The PDK used here is ASAP7 with modified .lib files: the timing, capacitance and power values were changed, while the .lef, .gds and wire RC files are unchanged. All results below are for the modified .lib, and differ from what the original PDK gives.

`src/rtl/pipeline_ctrl.sv`:
```
// pipeline_ctrl
// Hazard and sequencing controller for the five-stage MIPS pipeline. It
// drives the en/flush pair of every pipeline latch and the PC write enable.
// It resolves data-memory waits, fetch misses, taken redirects, RAW hazards
// and the halt drain. It also keeps a saturating count of PC-stall cycles.
//
// Build option: define PIPE_FORWARDING_EN when the datapath has a forwarding
// unit. In that build only load-use stalls. Without it, any in-flight EX/MEM
// register write that matches an ID source also stalls.
//
// Ports
//   CLK, RST                      clock (rising edge), async active-high reset
//   ihit, dhit                    fetch / data access complete this cycle
//   id_rs, id_rt, id_uses_rt      source registers of the ID instruction
//   ex_RegWr, ex_dREN, ex_wsel    EX-stage register write / load / destination
//   ex_redirect                   taken branch or jump resolved in EX
//   mem_RegWr, mem_dREN, mem_dWEN MEM-stage controls
//   mem_halt, mem_wsel            MEM-stage halt flag and destination
//   pc_en                         PC write enable
//   *_en, *_flush                 latch controls (flush wins over en)
//   halt                          sticky registered halt
//   stall_cnt                     saturating count of PC-stall cycles
module pipeline_ctrl #(
  parameter int CNT_W = 32
) (
  input  logic             CLK,
  input  logic             RST,
  input  logic             ihit,
  input  logic             dhit,
  input  logic [4:0]       id_rs,
  input  logic [4:0]       id_rt,
  input  logic             id_uses_rt,
  input  logic             ex_RegWr,
  input  logic             ex_dREN,
  input  logic [4:0]       ex_wsel,
  input  logic             ex_redirect,
  input  logic             mem_RegWr,
  input  logic             mem_dREN,
  input  logic             mem_dWEN,
  input  logic             mem_halt,
  input  logic [4:0]       mem_wsel,
  output logic             pc_en,
  output logic             ifid_en,
  output logic             ifid_flush,
  output logic             idex_en,
  output logic             idex_flush,
  output logic             exmem_en,
  output logic             exmem_flush,
  output logic             memwb_en,
  output logic             memwb_flush,
  output logic             halt,
  output logic [CNT_W-1:0] stall_cnt
);

  typedef enum logic [1:0] {RUN, DWAIT, DRAIN, HALTED} state_t;

  state_t state, next_state;

  logic dstall;
  logic ex_src_match;
  logic loaduse;
  logic hazard;

  // A destination matches the ID instruction if it equals rs, or rt when rt
  // is actually read. Register 0 never matches.
  assign ex_src_match = (ex_wsel != 5'd0) &&
                        ((ex_wsel == id_rs) || (id_uses_rt && (ex_wsel == id_rt)));
  assign dstall  = (mem_dREN | mem_dWEN) & ~dhit;
  assign loaduse = ex_dREN & ex_src_match;

`ifdef PIPE_FORWARDING_EN
  assign hazard = loaduse;

  logic unused_raw;
  assign unused_raw = ^{ex_RegWr, mem_RegWr, mem_wsel};
`else
  logic mem_src_match;

  // WB is not checked because the register file writes before it reads.
  assign mem_src_match = (mem_wsel != 5'd0) &&
                         ((mem_wsel == id_rs) || (id_uses_rt && (mem_wsel == id_rt)));
  assign hazard = loaduse | (ex_RegWr & ex_src_match) | (mem_RegWr & mem_src_match);
`endif

  always_ff @(posedge CLK or posedge RST) begin
    if (RST) begin
      state <= RUN;
    end else begin
      state <= next_state;
    end
  end

  // The drain happens on the cycle mem_halt is seen, so the register goes
  // straight to HALTED. That gives the predecessor exactly one WB cycle. The
  // DRAIN encoding behaves the same way if it is ever entered.
  always_comb begin
    next_state  = state;
    pc_en       = 1'b0;
    ifid_en     = 1'b0;
    ifid_flush  = 1'b0;
    idex_en     = 1'b0;
    idex_flush  = 1'b0;
    exmem_en    = 1'b0;
    exmem_flush = 1'b0;
    memwb_en    = 1'b0;
    memwb_flush = 1'b0;
    if (!RST) begin
      case (state)
        RUN, DWAIT: begin
          if (mem_halt) begin
            ifid_flush  = 1'b1;
            idex_flush  = 1'b1;
            exmem_flush = 1'b1;
            memwb_en    = 1'b1;
            next_state  = HALTED;
          end else if (dstall) begin
            memwb_flush = 1'b1;
            next_state  = DWAIT;
          end else begin
            next_state = RUN;
            ifid_en    = 1'b1;
            idex_en    = 1'b1;
            exmem_en   = 1'b1;
            memwb_en   = 1'b1;
            if (ex_redirect) begin
              pc_en      = 1'b1;
              ifid_flush = 1'b1;
              idex_flush = 1'b1;
            end else if (hazard) begin
              ifid_en    = 1'b0;
              idex_flush = 1'b1;
            end else if (!ihit) begin
              ifid_flush = 1'b1;
            end else begin
              pc_en = 1'b1;
            end
          end
        end
        DRAIN: begin
          ifid_flush  = 1'b1;
          idex_flush  = 1'b1;
          exmem_flush = 1'b1;
          memwb_en    = 1'b1;
          next_state  = HALTED;
        end
        HALTED: begin
          next_state = HALTED;
        end
        default: begin
          next_state = RUN;
        end
      endcase
    end
  end

  // halt follows the HALTED state one cycle late. That places its rise two
  // cycles after mem_halt is first seen.
  always_ff @(posedge CLK or posedge RST) begin
    if (RST) begin
      halt <= 1'b0;
    end else begin
      halt <= (state == HALTED);
    end
  end

  always_ff @(posedge CLK or posedge RST) begin
    if (RST) begin
      stall_cnt <= '0;
    end else if (((state == RUN) || (state == DWAIT)) && !pc_en && (stall_cnt != '1)) begin
      stall_cnt <= stall_cnt + {{(CNT_W-1){1'b0}}, 1'b1};
    end
  end

endmodule

```
`config.mk`:
```
export PLATFORM = asap7
export DESIGN_NAME = pipeline_ctrl
export DESIGN_NICKNAME = d
export VERILOG_FILES = /design/src/rtl/pipeline_ctrl.sv
export SDC_FILE = /design/constraint.sdc
export NUM_CORES = 1
export LEC_CHECK = 0
export BUFFER_PORTS_ARGS = -buffer_cell BUFx4_ASAP7_75t_R
export CAP_MARGIN = 10
export CORE_ASPECT_RATIO = 1.4
export CORE_MARGIN = 1
export CORE_UTILIZATION = 50
export CORNER = TC
export CTS_CLUSTER_DIAMETER = 20
export CTS_CLUSTER_SIZE = 30
export DETAILED_ROUTE_END_ITERATION = 8
export GPL_ROUTABILITY_DRIVEN = 0
export PLACE_DENSITY_LB_ADDON = 0.2
export RECOVER_POWER = 25
export SETUP_SLACK_MARGIN = 2.0
export SYNTH_ARGS = -nofsm -noshare
export SYNTH_HDL_FRONTEND = slang
export SYNTH_SLANG_ARGS = --single-unit
export TC_NLDM_LIB_FILES = /design/modified/asap7sc7p5t_AO_RVT_TT_nldm_211120.lib /design/modified/asap7sc7p5t_INVBUF_RVT_TT_nldm_220122.lib /design/modified/asap7sc7p5t_OA_RVT_TT_nldm_211120.lib /design/modified/asap7sc7p5t_SIMPLE_RVT_TT_nldm_211120.lib /design/modified/asap7sc7p5t_SEQ_RVT_TT_nldm_220123.lib
```
`constraint.sdc`:
```
# times in ps, capacitances in fF
create_clock -name CLK -period 700 [get_ports CLK]
set_clock_uncertainty 10 [all_clocks]
set_input_delay 140 -clock CLK [delete_from_list [all_inputs] [get_ports CLK]]
set_output_delay 140 -clock CLK [all_outputs]
set_load 10 [all_outputs]
```
`asap7_excerpts/config.mk`:
```
# From asap7/config.mk (excerpt)
# A value set with ?= is a default, which the design's own settings replace.
export DONT_USE_CELLS          = *x1p*_ASAP7* *xp*_ASAP7*
export DONT_USE_CELLS          += SDF* ICG*
export IO_PLACER_H             ?= M4
export IO_PLACER_V             ?= M5
export MIN_ROUTING_LAYER       ?= M2
export MIN_CLK_ROUTING_LAYER   ?= M4
export MAX_ROUTING_LAYER       ?= M7
```
`asap7_excerpts/tech.lef`:
```
# From asap7/lef/asap7_tech_1x_201209.lef (excerpt)
LAYER M2
  TYPE ROUTING ;
  DIRECTION HORIZONTAL ;
  WIDTH 0.018 ;
  PITCH 0.045 0.036 ;
END M2
LAYER M3
  TYPE ROUTING ;
  DIRECTION VERTICAL ;
  PITCH 0.036 ;
  WIDTH 0.018 ;
END M3
LAYER M4
  TYPE ROUTING ;
  DIRECTION HORIZONTAL ;
  PITCH 0.048 ;
  WIDTH 0.024 ;
END M4
LAYER M5
  TYPE ROUTING ;
  DIRECTION VERTICAL ;
  PITCH 0.048 ;
  WIDTH 0.024 ;
END M5
LAYER M6
  TYPE ROUTING ;
  DIRECTION HORIZONTAL ;
  PITCH 0.064 ;
  WIDTH 0.032 ;
END M6
LAYER M7
  TYPE ROUTING ;
  DIRECTION VERTICAL ;
  PITCH 0.064 ;
  WIDTH 0.032 ;
  TYPE ROUTING ;
  DIRECTION VERTICAL ;
END M7
# From asap7/lef/asap7sc7p5t_28_R_1x_220121a.lef (excerpt)
SITE asap7sc7p5t
  CLASS CORE ;
  SIZE 0.054 BY 0.270 ;
END asap7sc7p5t
```
`asap7_excerpts/setRC.tcl`:
```
# From asap7/setRC.tcl (excerpt)
# kohm/um and fF/um, for estimates until the routed wires are extracted.
set_layer_rc -layer M2 -resistance 4.62311E-02 -capacitance 1.84542E-01
set_layer_rc -layer M3 -resistance 3.63251E-02 -capacitance 1.53955E-01
set_layer_rc -layer M4 -resistance 2.03083E-02 -capacitance 1.89434E-01
set_layer_rc -layer M5 -resistance 1.93005E-02 -capacitance 1.71593E-01
set_layer_rc -layer M6 -resistance 1.18619E-02 -capacitance 1.76146E-01
set_layer_rc -layer M7 -resistance 1.25311E-02 -capacitance 1.47030E-01
set_wire_rc -signal -resistance 3.23151E-02 -capacitance 1.73323E-01
set_wire_rc -clock -resistance 5.13971E-02 -capacitance 1.44549E-01
```
`asap7_excerpts/modified/cells.lib`:
```
/* modified .lib (not the original values) */
/* Excerpt of the modified library that the flow read. Cells: for some kinds of gate, the type with
   the most total area after synthesis of the first run. Some cells of the worst setup path after
   layout of the first run are included. Some of that path's arcs have their delay table, with only
   the index points near the path's slews and loads. Of an arc's conditions, only those that set its
   delay on the path are kept. Further tables are examples, with their first few index points only.
   Units and nominal conditions, the same in each file, are given once. Everything else is left out.
   */
/* /design/modified/asap7sc7p5t_AO_RVT_TT_nldm_211120.lib (modified) */
library (asap7sc7p5t_AO_RVT_TT_nldm_211120) {
  delay_model : table_lookup;
  capacitive_load_unit (1,ff);
  leakage_power_unit : "1pW";
  time_unit : "1ps";
  voltage_unit : "1V";
  nom_voltage : 0.7;
  lu_table_template (delay_template_7x7_x1) {
    variable_1 : input_net_transition;
    variable_2 : total_output_net_capacitance;
  }
  cell (AOI21x1_ASAP7_75t_R) {
    area : 0.11664;
    leakage_power () {
      value : 201.865;
    }
    pin (Y) {
      direction : output;
      function : "(!A1 * !B) + (!A2 * !B)";
      timing () {
        related_pin : "A1";
        timing_sense : negative_unate;
        timing_type : combinational;
        cell_rise (delay_template_7x7_x1) {
          index_1 ("5, 10, 20");
          index_2 ("0.36, 0.72, 1.44");
          values ( \
            "8.22399, 9.76198, 12.7172", \
            "9.4793, 11.0027, 13.9756", \
            "11.3523, 13.1862, 16.4899" \
          );
        }
      }
    }
    pin (A1) {
      direction : input;
      capacitance : 1.10139;
      rise_capacitance : 1.08784;
      fall_capacitance : 1.10139;
    }
    pin (A2) {
      direction : input;
      capacitance : 0.953656;
      rise_capacitance : 0.953656;
      fall_capacitance : 0.95284;
    }
    pin (B) {
      direction : input;
      capacitance : 1.12303;
      rise_capacitance : 1.12303;
      fall_capacitance : 1.12108;
    }
  }
}
/* /design/modified/asap7sc7p5t_INVBUF_RVT_TT_nldm_220122.lib (modified) */
library (asap7sc7p5t_INVBUF_RVT_TT_nldm_211120) {
  lu_table_template (delay_template_7x7_x1) {
    variable_1 : input_net_transition;
    variable_2 : total_output_net_capacitance;
  }
  power_lut_template (power_template_7x7_x1) {
    variable_1 : input_transition_time;
    variable_2 : total_output_net_capacitance;
  }
  cell (BUFx2_ASAP7_75t_R) {
    area : 0.0729;
    leakage_power () {
      value : 211.46;
    }
    pin (Y) {
      direction : output;
      function : "A";
      timing () {
        related_pin : "A";
        timing_sense : positive_unate;
        timing_type : combinational;
        cell_fall (delay_template_7x7_x1) {
          index_1 ("5, 10");
          index_2 ("11.52, 23.04, 46.08");
          values ( \
            "34.2712, 51.9761, 87.237", \
            "35.8768, 53.6141, 88.8549" \
          );
        }
      }
    }
    pin (A) {
      direction : input;
      capacitance : 0.560993;
      rise_capacitance : 0.560993;
      fall_capacitance : 0.560941;
    }
  }
  cell (BUFx4_ASAP7_75t_R) {
    area : 0.10206;
    pin (Y) {
      direction : output;
      function : "A";
      timing () {
        related_pin : "A";
        timing_sense : positive_unate;
        timing_type : combinational;
        cell_rise (delay_template_7x7_x1) {
          index_1 ("5, 10");
          index_2 ("2.88, 5.76");
          values ( \
            "22.3332, 25.9285", \
            "23.8843, 27.6375" \
          );
        }
        cell_fall (delay_template_7x7_x1) {
          index_1 ("5, 10");
          index_2 ("5.76, 11.52, 23.04");
          values ( \
            "28.0879, 33.67, 43.2975", \
            "29.6281, 35.2112, 44.8729" \
          );
        }
      }
    }
    pin (A) {
      direction : input;
      capacitance : 0.565689;
      rise_capacitance : 0.565689;
      fall_capacitance : 0.565524;
    }
  }
  cell (INVx1_ASAP7_75t_R) {
    area : 0.04374;
    leakage_power () {
      value : 97.7133;
    }
    pin (Y) {
      direction : output;
      function : "!A";
      timing () {
        related_pin : "A";
        timing_sense : negative_unate;
        timing_type : combinational;
        cell_fall (delay_template_7x7_x1) {
          index_1 ("10, 20");
          index_2 ("0.72, 1.44");
          values ( \
            "8.33006, 10.9724", \
            "10.9146, 14.4442" \
          );
        }
      }
      internal_power () {
        related_pin : "A";
        rise_power (power_template_7x7_x1) {
          index_1 ("5, 10");
          index_2 ("0.72, 1.44, 2.88");
          values ( \
            "0.104555, 0.107291, 0.109139", \
            "0.0999638, 0.102545, 0.103335" \
          );
        }
      }
    }
    pin (A) {
      direction : input;
      capacitance : 0.818305;
      rise_capacitance : 0.818305;
      fall_capacitance : 0.817934;
    }
  }
}
/* /design/modified/asap7sc7p5t_OA_RVT_TT_nldm_211120.lib (modified) */
library (asap7sc7p5t_OA_RVT_TT_nldm_211120) {
  lu_table_template (delay_template_7x7_x1) {
    variable_1 : input_net_transition;
    variable_2 : total_output_net_capacitance;
  }
  cell (OA211x2_ASAP7_75t_R) {
    area : 0.11664;
    pin (Y) {
      direction : output;
      function : "(A1 * B * C) + (A2 * B * C)";
      timing () {
        related_pin : "C";
        timing_sense : positive_unate;
        timing_type : combinational;
        when : "(A1 * A2 * B)";
        cell_fall (delay_template_7x7_x1) {
          index_1 ("40, 80, 160");
          index_2 ("1.44, 2.88");
          values ( \
            "71.6746, 77.5326", \
            "92.2915, 98.2449", \
            "124.559, 131.177" \
          );
        }
      }
    }
    pin (A1) {
      direction : input;
      capacitance : 0.644281;
      rise_capacitance : 0.637722;
      fall_capacitance : 0.644281;
    }
    pin (A2) {
      direction : input;
      capacitance : 0.682319;
      rise_capacitance : 0.681979;
      fall_capacitance : 0.682319;
    }
    pin (B) {
      direction : input;
      capacitance : 0.519832;
      rise_capacitance : 0.519832;
      fall_capacitance : 0.511565;
    }
    pin (C) {
      direction : input;
      capacitance : 0.533879;
      rise_capacitance : 0.533879;
      fall_capacitance : 0.52253;
    }
  }
  cell (OA21x2_ASAP7_75t_R) {
    area : 0.10206;
    leakage_power () {
      value : 408.991;
    }
    pin (Y) {
      direction : output;
      function : "(A1 * B) + (A2 * B)";
    }
    pin (A1) {
      direction : input;
      capacitance : 0.732183;
      rise_capacitance : 0.722231;
      fall_capacitance : 0.732183;
    }
    pin (A2) {
      direction : input;
      capacitance : 0.772056;
      rise_capacitance : 0.77078;
      fall_capacitance : 0.772056;
    }
    pin (B) {
      direction : input;
      capacitance : 0.755903;
      rise_capacitance : 0.755903;
      fall_capacitance : 0.745947;
    }
  }
}
/* /design/modified/asap7sc7p5t_SIMPLE_RVT_TT_nldm_211120.lib (modified) */
library (asap7sc7p5t_SIMPLE_RVT_TT_nldm_211120) {
  lu_table_template (delay_template_7x7_x1) {
    variable_1 : input_net_transition;
    variable_2 : total_output_net_capacitance;
  }
  power_lut_template (power_template_7x7_x1) {
    variable_1 : input_transition_time;
    variable_2 : total_output_net_capacitance;
  }
  cell (AND2x2_ASAP7_75t_R) {
    area : 0.08748;
    pin (Y) {
      direction : output;
      function : "(A * B)";
      timing () {
        related_pin : "A";
        timing_sense : positive_unate;
        timing_type : combinational;
        cell_fall (delay_template_7x7_x1) {
          index_1 ("10, 20");
          index_2 ("1.44, 2.88");
          values ( \
            "19.3353, 22.2088", \
            "22.6234, 25.393" \
          );
        }
      }
    }
    pin (A) {
      direction : input;
      capacitance : 0.512326;
      rise_capacitance : 0.512326;
      fall_capacitance : 0.498309;
    }
    pin (B) {
      direction : input;
      capacitance : 0.557901;
      rise_capacitance : 0.557586;
      fall_capacitance : 0.557901;
    }
  }
  cell (AND4x1_ASAP7_75t_R) {
    area : 0.10206;
    leakage_power () {
      value : 115.16;
    }
    pin (Y) {
      direction : output;
      function : "(A * B * C * D)";
    }
    pin (A) {
      direction : input;
      capacitance : 0.630297;
      rise_capacitance : 0.629071;
      fall_capacitance : 0.630297;
    }
    pin (B) {
      direction : input;
      capacitance : 0.585672;
      rise_capacitance : 0.585672;
      fall_capacitance : 0.573639;
    }
    pin (C) {
      direction : input;
      capacitance : 0.582262;
      rise_capacitance : 0.582262;
      fall_capacitance : 0.568255;
    }
    pin (D) {
      direction : input;
      capacitance : 0.601846;
      rise_capacitance : 0.601846;
      fall_capacitance : 0.58809;
    }
  }
  cell (NAND2x1_ASAP7_75t_R) {
    area : 0.08748;
    leakage_power () {
      value : 197.981;
    }
    pin (Y) {
      direction : output;
      function : "(!A) + (!B)";
      timing () {
        related_pin : "A";
        timing_sense : negative_unate;
        timing_type : combinational;
        cell_rise (delay_template_7x7_x1) {
          index_1 ("5, 10, 20");
          index_2 ("0.72, 1.44, 2.88");
          values ( \
            "14.7355, 18.9446, 27.1544", \
            "17.1713, 21.5187, 29.701", \
            "22.366, 26.6314, 34.9151" \
          );
        }
      }
    }
    pin (A) {
      direction : input;
      capacitance : 1.25753;
      rise_capacitance : 1.25753;
      fall_capacitance : 1.21154;
    }
    pin (B) {
      direction : input;
      capacitance : 1.25772;
      rise_capacitance : 1.25583;
      fall_capacitance : 1.25772;
    }
  }
  cell (NOR2x1_ASAP7_75t_R) {
    area : 0.08748;
    leakage_power () {
      value : 152.637;
    }
    pin (Y) {
      direction : output;
      function : "(!A * !B)";
      timing () {
        related_pin : "A";
        timing_sense : negative_unate;
        timing_type : combinational;
        cell_rise (delay_template_7x7_x1) {
          index_1 ("5, 10");
          index_2 ("0.72, 1.44, 2.88");
          values ( \
            "9.02126, 11.7484, 17.1208", \
            "10.4828, 13.2314, 18.6318" \
          );
        }
      }
    }
    pin (A) {
      direction : input;
      capacitance : 1.07146;
      rise_capacitance : 1.03121;
      fall_capacitance : 1.07146;
    }
    pin (B) {
      direction : input;
      capacitance : 1.08838;
      rise_capacitance : 1.08838;
      fall_capacitance : 1.08574;
    }
  }
  cell (OR2x2_ASAP7_75t_R) {
    area : 0.08748;
    pin (Y) {
      direction : output;
      function : "(A) + (B)";
      timing () {
        related_pin : "A";
        timing_sense : positive_unate;
        timing_type : combinational;
        cell_fall (delay_template_7x7_x1) {
          index_1 ("20, 40, 80");
          index_2 ("1.44, 2.88");
          values ( \
            "30.269, 34.0715", \
            "35.4278, 39.2623", \
            "42.9876, 47.0488" \
          );
        }
      }
    }
    pin (A) {
      direction : input;
      capacitance : 0.57259;
      rise_capacitance : 0.559868;
      fall_capacitance : 0.57259;
    }
    pin (B) {
      direction : input;
      capacitance : 0.588463;
      rise_capacitance : 0.588463;
      fall_capacitance : 0.587102;
    }
  }
  cell (OR4x1_ASAP7_75t_R) {
    area : 0.10206;
    leakage_power () {
      value : 149.229;
    }
    pin (Y) {
      direction : output;
      function : "(A) + (B) + (C) + (D)";
    }
    pin (A) {
      direction : input;
      capacitance : 0.673678;
      rise_capacitance : 0.673678;
      fall_capacitance : 0.669523;
    }
    pin (B) {
      direction : input;
      capacitance : 0.623596;
      rise_capacitance : 0.611414;
      fall_capacitance : 0.623596;
    }
    pin (C) {
      direction : input;
      capacitance : 0.618988;
      rise_capacitance : 0.606843;
      fall_capacitance : 0.618988;
    }
    pin (D) {
      direction : input;
      capacitance : 0.640972;
      rise_capacitance : 0.626915;
      fall_capacitance : 0.640972;
    }
  }
  cell (TIEHIx1_ASAP7_75t_R) {
    area : 0.04374;
    leakage_power () {
      value : 1.69229;
    }
    pin (H) {
      direction : output;
      function : "1";
    }
  }
  cell (XNOR2x1_ASAP7_75t_R) {
    area : 0.17496;
    leakage_power () {
      value : 508.842;
    }
    pin (Y) {
      direction : output;
      function : "(A * B) + (!A * !B)";
      timing () {
        related_pin : "A";
        timing_sense : positive_unate;
        timing_type : combinational;
        when : "B";
        cell_rise (delay_template_7x7_x1) {
          index_1 ("5, 10, 20");
          index_2 ("0.72, 1.44");
          values ( \
            "27.828, 30.9651", \
            "29.9005, 32.8996", \
            "34.4199, 37.404" \
          );
        }
      }
      internal_power () {
        related_pin : "B";
        when : "!A";
        rise_power (power_template_7x7_x1) {
          index_1 ("5, 10");
          index_2 ("0.72, 1.44, 2.88");
          values ( \
            "0.317576, 0.319447, 0.320413", \
            "0.314941, 0.316537, 0.319183" \
          );
        }
      }
    }
    pin (A) {
      direction : input;
      capacitance : 1.79308;
      rise_capacitance : 1.7539;
      fall_capacitance : 1.79308;
    }
    pin (B) {
      direction : input;
      capacitance : 1.78929;
      rise_capacitance : 1.77642;
      fall_capacitance : 1.78929;
    }
  }
}
/* /design/modified/asap7sc7p5t_SEQ_RVT_TT_nldm_220123.lib (modified) */
library (asap7sc7p5t_SEQ_RVT_TT_nldm_220123) {
  lu_table_template (delay_template_7x7) {
    variable_1 : input_net_transition;
    variable_2 : total_output_net_capacitance;
  }
  power_lut_template (passive_power_template_7x1) {
    variable_1 : input_transition_time;
  }
  cell (DFFASRHQNx1_ASAP7_75t_R) {
    area : 0.37908;
    leakage_power () {
      value : 683.875;
    }
    pin (QN) {
      direction : output;
      function : "IQN";
      timing () {
        related_pin : "CLK";
        timing_sense : non_unate;
        timing_type : rising_edge;
        cell_rise (delay_template_7x7) {
          index_1 ("5, 10");
          index_2 ("0.72, 1.44");
          values ( \
            "46.6703, 51.3901", \
            "48.2397, 52.958" \
          );
        }
      }
    }
    pin (CLK) {
      direction : input;
      capacitance : 0.476786;
      rise_capacitance : 0.476786;
      fall_capacitance : 0.474929;
      internal_power () {
        when : "(!D * !RESETN * !SETN * !QN)";
        rise_power (passive_power_template_7x1) {
          index_1 ("5, 10, 20");
          values ( \
            "0.165549, 0.163747, 0.160721" \
          );
        }
      }
    }
    pin (D) {
      direction : input;
      capacitance : 0.578529;
      rise_capacitance : 0.578529;
      fall_capacitance : 0.575518;
    }
    pin (RESETN) {
      direction : input;
      capacitance : 0.761984;
      rise_capacitance : 0.761984;
      fall_capacitance : 0.759444;
    }
    pin (SETN) {
      direction : input;
      capacitance : 1.11183;
      rise_capacitance : 1.10956;
      fall_capacitance : 1.11183;
    }
    ff (IQN,IQNN) {
      clear : "!SETN";
      clocked_on : "CLK";
      next_state : "!D";
      preset : "!RESETN";
    }
  }
}
```
The following results are with the modified .lib, not the original.
# ---- The excerpt's cells in the synthesized netlist of the first run
# lib_cell n area_um2
set synth_cells_by_type {}
lappend synth_cells_by_type {DFFASRHQNx1 35 13.268}
lappend synth_cells_by_type {XNOR2x1 25 4.374}
lappend synth_cells_by_type {INVx1 49 2.143}
lappend synth_cells_by_type {AND4x1 14 1.429}
lappend synth_cells_by_type {OR4x1 8 0.816}
lappend synth_cells_by_type {AND2x2 8 0.700}
lappend synth_cells_by_type {NOR2x1 8 0.700}
lappend synth_cells_by_type {AOI21x1 5 0.583}
lappend synth_cells_by_type {BUFx2 8 0.583}
lappend synth_cells_by_type {OA21x2 4 0.408}
lappend synth_cells_by_type {OA211x2 2 0.233}
lappend synth_cells_by_type {OR2x2 2 0.175}
lappend synth_cells_by_type {NAND2x1 1 0.087}
lappend synth_cells_by_type {TIEHIx1 1 0.044}
lappend synth_cells_by_type {{other types (12)} 73 8.748}
lappend synth_cells_by_type {total 243 34.292}

# ---- Cell delays on the worst setup path of the routed design of the first run
# Loads are pin plus wire capacitance. Wire resistance can move a delay away from a plain table lookup.
dict set report layout_path_start {
  path_kind {input -> output}
  port_arrival_ps 140.0
}
# lib_cell pins edge_in_out input_wire_delay_ps input_slew_ps fanout load_fF cell_delay_ps
set layout_path_arcs {}
lappend layout_path_arcs {BUFx4 {A to Y} {rise to rise} 0.0 0.1 3 2.82 20.7}
lappend layout_path_arcs {INVx1 {A to Y} {rise to fall} 0.2 12.6 1 0.58 8.4}
lappend layout_path_arcs {BUFx2 {A to Y} {fall to fall} 0.0 8.0 39 34.76 58.6}
lappend layout_path_arcs {OA211x2 {C to Y} {fall to fall} 3.3 131.9 3 1.96 115.4}
lappend layout_path_arcs {OR2x2 {A to Y} {fall to fall} 0.2 29.7 2 1.20 32.1}
lappend layout_path_arcs {AND2x2 {A to Y} {fall to fall} 0.1 11.7 1 0.65 18.3}
lappend layout_path_arcs {BUFx4 {A to Y} {fall to fall} 0.1 6.5 1 10.17 32.3}
dict set report layout_capture {
  arrival_ps 430.8
  required_time_ps 550.0
  slack_ps 119.2
}

The following results are with the modified .lib, not the original.
==> results of run 1 <==
worst register-to-register path, stage by stage, from the launching register on:
cell and delay (ps):
DFFASRHQNx1 70, OR3x1 49, OR3x1 47, OR5x1 59
OR4x1 103, AND5x1 53, AND3x1 18, XNOR2x2 41
logic make-up after synthesis:
| family | after synthesis | share of synthesized area [%] |
|---|---|---|
| AOI/OAI and AO/OA | 20 | 6.207 |
| DFF | 35 | 38.69 |
| buffers and inverters | 59 | 8.631 |
| xor gates and xnor gates | 47 | 23.04 |
| other | 1 | 0.1276 |
| and+or+nand+nor | 81 | 23.30 |
cell usage in the layout (no fill, tap or decap):
master	netlist	layout
XNOR2x2	22	22
OA211x2	2	2
BUFx2	8	7
BUFx3	1	1
NAND2x1	1	1
INVx1	49	49
AND3x1	12	12
AND5x1	11	11
OR5x1	5	5
AND3x2	3	3
AND2x2	8	8
OA21x2	4	4
OAI21x1	2	2
OR2x2	2	2
BUFx4	0	73
AOI21x1	5	5
DFFASRHQNx1	35	35
AOI22x1	1	1
OR4x1	8	8
INVx2	0	1
AO21x1	6	6
NOR2x1	8	8
XNOR2x1	25	25
TIEHIx1	1	35
AND4x1	14	14
NOR3x1	1	1
OR3x1	8	8
area by class of cell:
type	count	share of cell area, %
flip-flops and latches	35	29.41
clock inverters	1	0.1293
inverters	49	4.751
repair buffers	75	16.87
multi-input cells	148	39.95
tie cells	35	3.394
clock buffers	6	0.9696
well taps	70	4.525
synthesized netlist by cell type (2+ instances only):
library cell  count
OR5x1             5
OR2x2             2
XNOR2x1          25
AND3x2            3
XNOR2x2          22
OAI21x1           2
OA21x2            4
BUFx2             8
OR4x1             8
AND3x1           12
OR3x1             8
AND2x2            8
AND5x1           11
NOR2x1            8
INVx1            49
AO21x1            6
AOI21x1           5
OA211x2           2
AND4x1           14
DFFASRHQNx1      35
power by group through the flow:
stage	sequential (mW)	combinational (mW)	clock (mW)
after floorplan	0.0428	0.0395	0
after global placement	0.0438	0.0527	0
after detailed placement	0.0439	0.0529	0
after CTS	0.0429	0.0531	0.0258
after global routing	0.0436	0.0547	0.0270
final	0.0428	0.0527	0.0252
worst paths after layout:
check / from / to / slack [ps]
max in group asynchronous: RST / stall_cnt[29] / 498
worst max register to register: stall_cnt[21] / stall_cnt[13] / 235
worst min-delay path: state[0] / state[0] / 54
min in group asynchronous: RST / stall_cnt[22] / 140
worst max-delay path: RST / idex_flush / 119
worst min register to register: state[0] / state[0] / 54
layer usage:
| metal | GRT usage [%] | routed length [µm] |
|---|---|---|
| M7 | 0 | 4 |
| M6 | 0 | 0 |
| M5 | 3.686 | 36 |
| M4 | 4.325 | 90 |
| M3 | 17.63 | 351 |
| M2 | 15.53 | 192 |
state kept, by name, indices dropped and copies added (netlist names):
signal and count:
state 2, stall_cnt 32, halt 1
through the flow:
| step | worst slack, ps | instance area [µm²] |
|---|---|---|
| floorplan | 12.92 | 35.78 |
| CTS | 156.8 | 45.18 |
| detailed placement | 165.5 | 44.69 |
| finish | 119.2 | 45.11 |
| global route | 102.2 | 45.11 |
| global placement | 166.5 | 44.69 |
==> results.py, run 1 <==
metrics = {
    "outcome": {
        "status": "finished, final reports clean",
    },
    "floorplan": {
        "rows": 35,
        "initial_core_util_pct": 52.09,
        "chipWidth_um": 8.999,
        "die_y_um": 11.80,
        "core-area_um2": 65.83,
        "ioPinCount": 74,
        "die_area_um2": 106.2,
    },
    "clock_tree": {
        "root_buffer": "BUFx2",
        "ctsLongestPathBuffers": 2,
        "cts_hold_buf": 0,
        "cts_buffers": 5,
        "cts.repair.resized": 0,
        "clkSinkCount": 35,
        "clkTransAtPathRegs_ps": 27,
        "tritoncts": "built",
        "htree_levels": 2,
        "cts_setup_buffers": 0,
        "clkLatencyLatePin_ps": 49,
    },
    "route": {
        "detail_route.wl_per_cell_um": 1.611,
        "firstDrtPassIters": 4,
        "drtIter0Drc": 57,
        "viasPerCell": 5.912,
        "ant_nets": 0,
        "drt-total-wl_um": 675,
        "drc_errors": 0,
        "vias": 2477,
    },
    "critical_path": {
        "cp_cell_sequence": "BUFx4 > INVx1 > BUFx2 > OA211x2 > OR2x2 > AND2x2 > BUFx4",
        "cp_common_cell": "BUFx4",
        "r2r_cells": 7,
        "worst_setup_path_start_kind": "primary input",
        "crit_family": "buffers and inverters",
        "path_depth": 7,
        "critPathSlowestCell": "OA211x2",
        "worstPathMaxFanout": 39,
        "critPathMaxStageDelay_ps": 115,
        "path_buf_inv": 4,
        "crit_path_end_kind": "output port",
        "required_ps": 550,
        "worstPathArrival_ps": 431,
        "path_class": "primary input to output port",
    },
    "timing": {
        "tightest_slew_ps": 190.4,
        "whs_ps": 53.69,
        "period_minus_slack_ps": 580.8,
        "post-route-period-util_pct": 82.96,
        "tns_ps": 0,
        "setup_violations": 0,
        "maxSlewViolCount": 0,
        "max_freq_mhz": 1722,
        "slew_headroom_pct": 40.51,
        "grt_setup_unrepaired": "no",
        "hold_violations": 0,
    },
    "finish": {
        "register_area_um2": 13.27,
        "multi_input_area_um2": 18.02,
        "utilization_pct": 68.53,
        "nNetsFinal": 381,
        "antenna_cells": 0,
        "syn_to_final_growth_pct": 31.55,
        "finalNonFillerCells": 419,
        "drive_gt1_share_pct": 35.24,
        "num-fill-cells": 387,
    },
    "synthesis": {
        "avgSynthCellArea_um2": 0.1411,
        "synth_ff_type": "DFFASRHQNx1",
        "yosysUniqueCellTypes": 26,
        "synth_top_area_share_pct": 38.69,
        "yosysSeqAreaShare_pct": 38.69,
        "ys_seq_elements": 35,
        "yosys.area.top_type": "DFFASRHQNx1",
        "ys.warnings.count": 1,
        "syn_inst": 243,
        "synth_area_um2": 34.29,
        "synth.top_cells.by_area": "DFFASRHQNx1 39%, XNOR2x1 13%, XNOR2x2 10%, INVx1 6.3%, AND4x1 4.2%",
        "postSynth.asyncResetShare_pct": 100.0,
    },
    "power": {
        "pwr-share-comb_pct": 43.7,
        "pwr-share-seq_pct": 35.5,
        "power_leakage_nw": 69.89,
        "vdd_drop_max_uv": 755.1,
        "clockPowerShare_pct": 20.8,
        "p_sw_uw": 62.16,
        "finalPower_uw": 120.7,
        "switching_share_pct": 51.51,
        "powerDensity_mw_per_mm2": 2675,
        "internal_power_uw": 58.46,
    },
    "global_route": {
        "grt_max_degree": 40,
        "grt_pass1_wl_um": 1129,
        "grt_use_total_pct": 8.391,
        "first_global_vias": 2504,
        "grt_overflow": 0,
    },
    "min_path": {
        "hold_path.class": "flop to flop",
        "hold_depth": 1,
    },
    "run": {
        "drv_cap": 0,
    },
    "placement": {
        "place_inst": 412,
        "dp_hpwl_um": 548.4,
        "portBuffers": 73,
    },
}
Note: power is estimated with default switching activity, not from simulation.
==> run 2: changes to the inputs <==
--- a/config.mk
+++ b/config.mk
@@ -9,7 +9,7 @@
 export CAP_MARGIN = 10
 export CORE_ASPECT_RATIO = 1.4
 export CORE_MARGIN = 1
-export CORE_UTILIZATION = 50
+export CORE_UTILIZATION = 49
 export CORNER = TC
 export CTS_CLUSTER_DIAMETER = 20
 export CTS_CLUSTER_SIZE = 30
==> constraint.sdc (replaced) <==
# times in ps, capacitances in fF
create_clock -name CLK -period 504 [get_ports CLK]
set_clock_uncertainty 10 [all_clocks]
set_input_delay 100.8 -clock CLK [delete_from_list [all_inputs] [get_ports CLK]]
set_output_delay 100.8 -clock CLK [all_outputs]
set_load 10 [all_outputs]
The following results are with the modified .lib, not the original.
==> run 2 against run 1 <==
Power up 44%. Sequential power up 39%. Count of clock-buffer cells in the layout unchanged. Global-route usage up 0.15 points. Cell area up 0.91%. Critical path type unchanged.
==> results.py, run 2 (synthesized netlist as in run 1, its figures left out) <==
metrics = {
    "floorplan": {
        "core-area_um2": 68.23,
        "ioPinCount": 74,
        "die_y_um": 11.90,
        "rows": 36,
        "chipWidth_um": 9.070,
        "initial_core_util_pct": 50.26,
        "die_area_um2": 107.9,
    },
    "route": {
        "drt-total-wl_um": 690,
        "ant_nets": 0,
        "dr_wl_m3_um": 371,
        "viasPerCell": 5.809,
        "drc_errors": 0,
        "drtIter0Drc": 60,
        "drt-m2-wl_um": 200,
        "wl_m4_um": 77,
        "detail_route.wl_per_cell_um": 1.627,
        "vias": 2463,
        "firstDrtPassIters": 2,
    },
    "finish": {
        "drive_gt1_share_pct": 36.08,
        "final_common_cell": "BUFx4",
        "largest-register": "stall_cnt",
        "nNetsFinal": 383,
        "final_cell_mix": "73 x BUFx4, 48 x INVx1, 35 x DFFASRHQNx1, 35 x TIEHIx1, 25 x XNOR2x1",
        "reg_top3": "stall_cnt (32), state (2), halt (1)",
        "utilization_pct": 66.71,
        "antenna_cells": 0,
        "syn_to_final_growth_pct": 32.74,
        "finalNonFillerCells": 424,
        "largest_reg_flops": 32,
    },
    "outcome": {
        "status": "finished, final reports clean",
    },
    "clock_tree": {
        "cts_hold_buf": 0,
        "tritoncts": "built",
        "htree_levels": 2,
        "cts.repair.resized": 0,
        "cts_setup_buffers": 0,
        "ctsLongestPathBuffers": 2,
        "cts_buffers": 5,
        "root_buffer": "BUFx2",
        "clkTransAtPathRegs_ps": 30,
        "clkLatencyLatePin_ps": 50,
        "clkSinkCount": 35,
    },
    "critical_path": {
        "cp_cell_sequence": "BUFx4 > XNOR2x2 > AND5x1 > AO21x1 > AOI22x1 > INVx1 > OR3x1 > AND2x2 > BUFx4",
        "r2r_end": "stall_cnt[19]",
        "worstPathMaxFanout": 4,
        "worstPathArrival_ps": 346,
        "r2r_cells": 8,
        "worst_setup_path_start_kind": "primary input",
        "reg2reg_setup_slack_ps": 81,
        "path_class": "primary input to output port",
        "rr_startpoint": "stall_cnt[21]",
        "required_ps": 393,
        "critPathSlowestCell": "XNOR2x2",
        "crit_path_end_kind": "output port",
        "cp_common_cell": "BUFx4",
        "critPathMaxStageDelay_ps": 52,
    },
    "global_route": {
        "grt_use_total_pct": 8.537,
        "first_global_vias": 2398,
        "grt_overflow": 0,
        "grt_max_degree": 36,
        "grt_pass1_wl_um": 1150,
    },
    "placement": {
        "dp_hpwl_um": 571.7,
        "portBuffers": 73,
        "place_inst": 416,
        "pre_cts_ws_ps": 47.20,
    },
    "timing": {
        "post-route-period-util_pct": 90.55,
        "grt_setup_unrepaired": "no",
        "tightest_slew_ps": 153.1,
        "setup_violations": 0,
        "max_freq_mhz": 2191,
        "hold_violations": 0,
        "period_minus_slack_ps": 456.3,
        "setup_slack_ps": 47.65,
        "slew_headroom_pct": 52.17,
        "maxSlewViolCount": 0,
        "whs_ps": 52.33,
        "tns_ps": 0,
    },
    "power": {
        "internal_power_uw": 84.54,
        "pwr-share-comb_pct": 42.3,
        "clockPowerShare_pct": 23.4,
        "p_sw_uw": 88.71,
        "power_leakage_nw": 70.98,
        "switching_share_pct": 51.18,
        "powerDensity_mw_per_mm2": 3808,
        "pwr-share-seq_pct": 34.3,
        "vdd_drop_max_uv": 1708,
    },
    "run": {
        "drv_cap": 0,
    },
    "min_path": {
        "hold_path.class": "primary input to asynchronous set/reset pin",
    },
}
[run 2: cell types whose count changed in the layout (fill, tap and decap cells not counted), sizes merged]
cell	before	now
INV	50	51
BUF	81	83
[run 2: cell type report]
cell class              instances  area [µm²]
clock buffers                   6      0.5395
clock inverters                 2      0.1166
fillers                       404       22.72
inverters                      49       2.158
multi-input cells             148       18.02
flip-flops and latches         35       13.27
well taps                      72       2.100
tie cells                      35       1.531
repair buffers                 77       7.786
[run 2: per-stage QoR]
stage | power (mW) | instance area, µm²
6_report | 0.1733 | 45.52
3_3_place_gp | 0.1342 | 44.91
5_1_grt | 0.1797 | 45.52
2_1_floorplan | 0.1142 | 35.82
4_1_cts | 0.1745 | 45.56
3_5_place_dp | 0.1348 | 44.91
[run 2: worst max path at each step]
stage,startpoint,endpoint,slack [ps],cells past startpoint
floorplan,RST,pc_en,15,7
global placement,mem_wsel[2],idex_flush,49,9
detailed placement,mem_wsel[2],idex_flush,47,9
CTS,mem_wsel[2],idex_flush,47,9
global route,mem_wsel[2],idex_flush,40,9
finish,mem_wsel[2],idex_flush,48,9
[run 2: power groups by stage]
stage	registers, mW	logic (mW)	clock network, mW
after floorplan	0.0593	0.0549	0
after global placement	0.0608	0.0734	0
after detailed placement	0.0610	0.0738	0
after CTS	0.0595	0.0739	0.0411
after global routing	0.0604	0.0761	0.0432
final	0.0595	0.0733	0.0406
[run 2: critical path, delay by kind of cell]
family                    cells  cell delay [ps]
AOI/OAI and AO/OA             2               49
xor gates and xnor gates      1               52
and+or+nand+nor               3               73
buffers and inverters         3               69
[run 2: routing by layer]
layer | global-route usage [%] | up-vias | share of wire [%]
M4 | 3.869 | 40 | 11
M1 | - | 952 | -
M3 | 18.43 | 153 | 54
M7 | 0 | - | 0
M6 | 0 | 0 | 0
M2 | 15.96 | 1318 | 29
M5 | 3.476 | 0 | 5.8
==> run 3: changes to the inputs <==
--- a/config.mk
+++ b/config.mk
@@ -9,13 +9,13 @@
 export CAP_MARGIN = 10
 export CORE_ASPECT_RATIO = 1.4
 export CORE_MARGIN = 1
-export CORE_UTILIZATION = 49
+export CORE_UTILIZATION = 36
 export CORNER = TC
 export CTS_CLUSTER_DIAMETER = 20
 export CTS_CLUSTER_SIZE = 30
 export DETAILED_ROUTE_END_ITERATION = 8
 export GPL_ROUTABILITY_DRIVEN = 0
-export PLACE_DENSITY_LB_ADDON = 0.2
+export PLACE_DENSITY = 0.63
 export RECOVER_POWER = 25
 export SETUP_SLACK_MARGIN = 2.0
 export SYNTH_ARGS = -nofsm -noshare
The following results are with the modified .lib, not the original.
==> run 3 against run 2 <==
Die area grew 29%. Non-clock buffer count stayed put. Final cell count up 2.4%. Power decreased by 1.2%. Cell area grew 0.61%.
==> results.py, run 3 (synthesized netlist as in run 1, its figures left out) <==
metrics = {
    "outcome": {
        "status": "finished, final reports clean",
    },
    "timing": {
        "post-route-period-util_pct": 90.55,
        "period_minus_slack_ps": 456.4,
        "max_freq_mhz": 2191,
        "hold_violations": 0,
        "tightest_slew_ps": 159.1,
        "setup_violations": 0,
        "maxSlewViolCount": 0,
        "setup_slack_ps": 47.61,
        "grt_setup_unrepaired": "no",
        "whs_ps": 52.24,
        "slew_headroom_pct": 50.28,
        "tns_ps": 0,
    },
    "finish": {
        "num-fill-cells": 505,
        "final_common_cell": "BUFx4",
        "reg_top3": "stall_cnt (32), state (2), halt (1)",
        "finalNonFillerCells": 434,
        "drive_gt1_share_pct": 35.71,
        "syn_to_final_growth_pct": 33.55,
        "final_cell_mix": "78 x BUFx4, 48 x INVx1, 35 x DFFASRHQNx1, 35 x TIEHIx1, 25 x XNOR2x1",
        "utilization_pct": 49.20,
        "largest-register": "stall_cnt",
        "nNetsFinal": 383,
        "largest_reg_flops": 32,
        "antenna_cells": 0,
    },
    "clock_tree": {
        "cts.repair.resized": 0,
        "htree_levels": 2,
        "root_buffer": "BUFx4",
        "tritoncts": "built",
        "cts_setup_buffers": 0,
        "ctsLongestPathBuffers": 2,
        "cts_buffers": 5,
        "cts_hold_buf": 0,
        "clkTransAtPathRegs_ps": 19,
        "clkLatencyLatePin_ps": 51,
        "clkSinkCount": 35,
    },
    "route": {
        "drt-total-wl_um": 739,
        "detail_route.wl_per_cell_um": 1.703,
        "vias": 2496,
        "drtIter0Drc": 85,
        "drc_errors": 0,
        "wl_m4_um": 80,
        "dr_wl_m3_um": 391,
        "viasPerCell": 5.751,
        "drt-m2-wl_um": 238,
        "ant_nets": 0,
        "firstDrtPassIters": 2,
    },
    "global_route": {
        "grt_use_total_pct": 6.885,
        "grt_pass1_wl_um": 1179,
        "first_global_vias": 2380,
        "grt_max_degree": 37,
        "grt_overflow": 0,
    },
    "power": {
        "internal_power_uw": 86.06,
        "pwr-share-comb_pct": 43.1,
        "powerDensity_mw_per_mm2": 3741,
        "clockPowerShare_pct": 22.3,
        "power_leakage_nw": 70.92,
        "p_sw_uw": 85.18,
        "vdd_drop_max_uv": 2188,
        "pwr-share-seq_pct": 34.6,
        "switching_share_pct": 49.72,
    },
    "min_path": {
        "min-delay-start": "state[0]",
        "hold_path.class": "flop to flop",
    },
    "floorplan": {
        "die_y_um": 13.55,
        "die_area_um2": 138.8,
        "rows": 42,
        "core-area_um2": 93.08,
        "initial_core_util_pct": 36.84,
        "chipWidth_um": 10.25,
        "ioPinCount": 74,
    },
    "critical_path": {
        "critPathLaunch": "ex_wsel[4]",
        "worst_setup_path_start_kind": "primary input",
        "rr_startpoint": "stall_cnt[21]",
        "crit_path_end_kind": "output port",
        "worstPathMaxFanout": 4,
        "worstPathArrival_ps": 346,
        "critPathMaxStageDelay_ps": 53,
        "cp_common_cell": "BUFx4",
        "path_buf_inv": 3,
        "required_ps": 393,
        "cp_cell_sequence": "BUFx4 > XNOR2x2 > AND5x1 > AO21x1 > AOI22x1 > INVx1 > OR3x1 > AND2x2 > BUFx4",
        "path_class": "primary input to output port",
        "crit_family": "simple AND/OR/NAND/NOR gates",
        "critPathSlowestCell": "XNOR2x2",
    },
    "placement": {
        "dp_hpwl_um": 598.7,
        "place_inst": 428,
        "pre_cts_ws_ps": 46.71,
        "portBuffers": 73,
    },
    "run": {
        "drv_cap": 0,
    },
}
-- run 3: cell count changes in the layout (fill, tap and decap cells not counted) --
cell,change
BUFx2,-4
BUFx8,-1
BUFx4,+5
INVx2,-2
-- run 3: power groups by stage --
stage	registers, mW	logic, mW	clock network (mW)
floorplan	0.0593	0.0549	0
global placement	0.0605	0.0739	0
detailed placement	0.0606	0.0742	0
CTS	0.0595	0.0744	0.0397
global route	0.0601	0.0764	0.0415
finish	0.0593	0.0738	0.0383
-- run 3: path summary, 6_finish.rpt --
check | to | slack [ps] | cells past startpoint
worst max-delay path | idex_flush | 48 | 9
worst min-delay path | state[0] | 52 | 1
worst max register to register | stall_cnt[5] | 76 | 8
worst min register to register | state[0] | 52 | 1
max in group asynchronous | stall_cnt[7] | 332 | 3
min in group asynchronous | state[0] | 108 | 3
-- run 3: per-layer routing --
layer	global-route usage, %	part of all wire, %
M2	13.31	32
M3	14.31	53
M4	3.552	11
M5	2.505	3.8
M6	0	0
M7	0	0
-- run 3: through the flow --
step | area [µm²] | power [mW]
after floorplan | 35.82 | 0.1142
after global placement | 45.26 | 0.1344
after detailed placement | 45.26 | 0.1349
after CTS | 45.84 | 0.1736
after global routing | 45.80 | 0.1780
final | 45.80 | 0.1713
-- run 3: area by class of cell --
class | instances | area, µm² | share of cell area [%]
repair buffers | 77 | 7.786 | 17.00
clock buffers | 6 | 0.5832 | 1.273
well taps | 84 | 2.449 | 5.349
inverters | 49 | 2.158 | 4.712
tie cells | 35 | 1.531 | 3.343
multi-input cells | 148 | 18.02 | 39.35
flip-flops and latches | 35 | 13.27 | 28.97
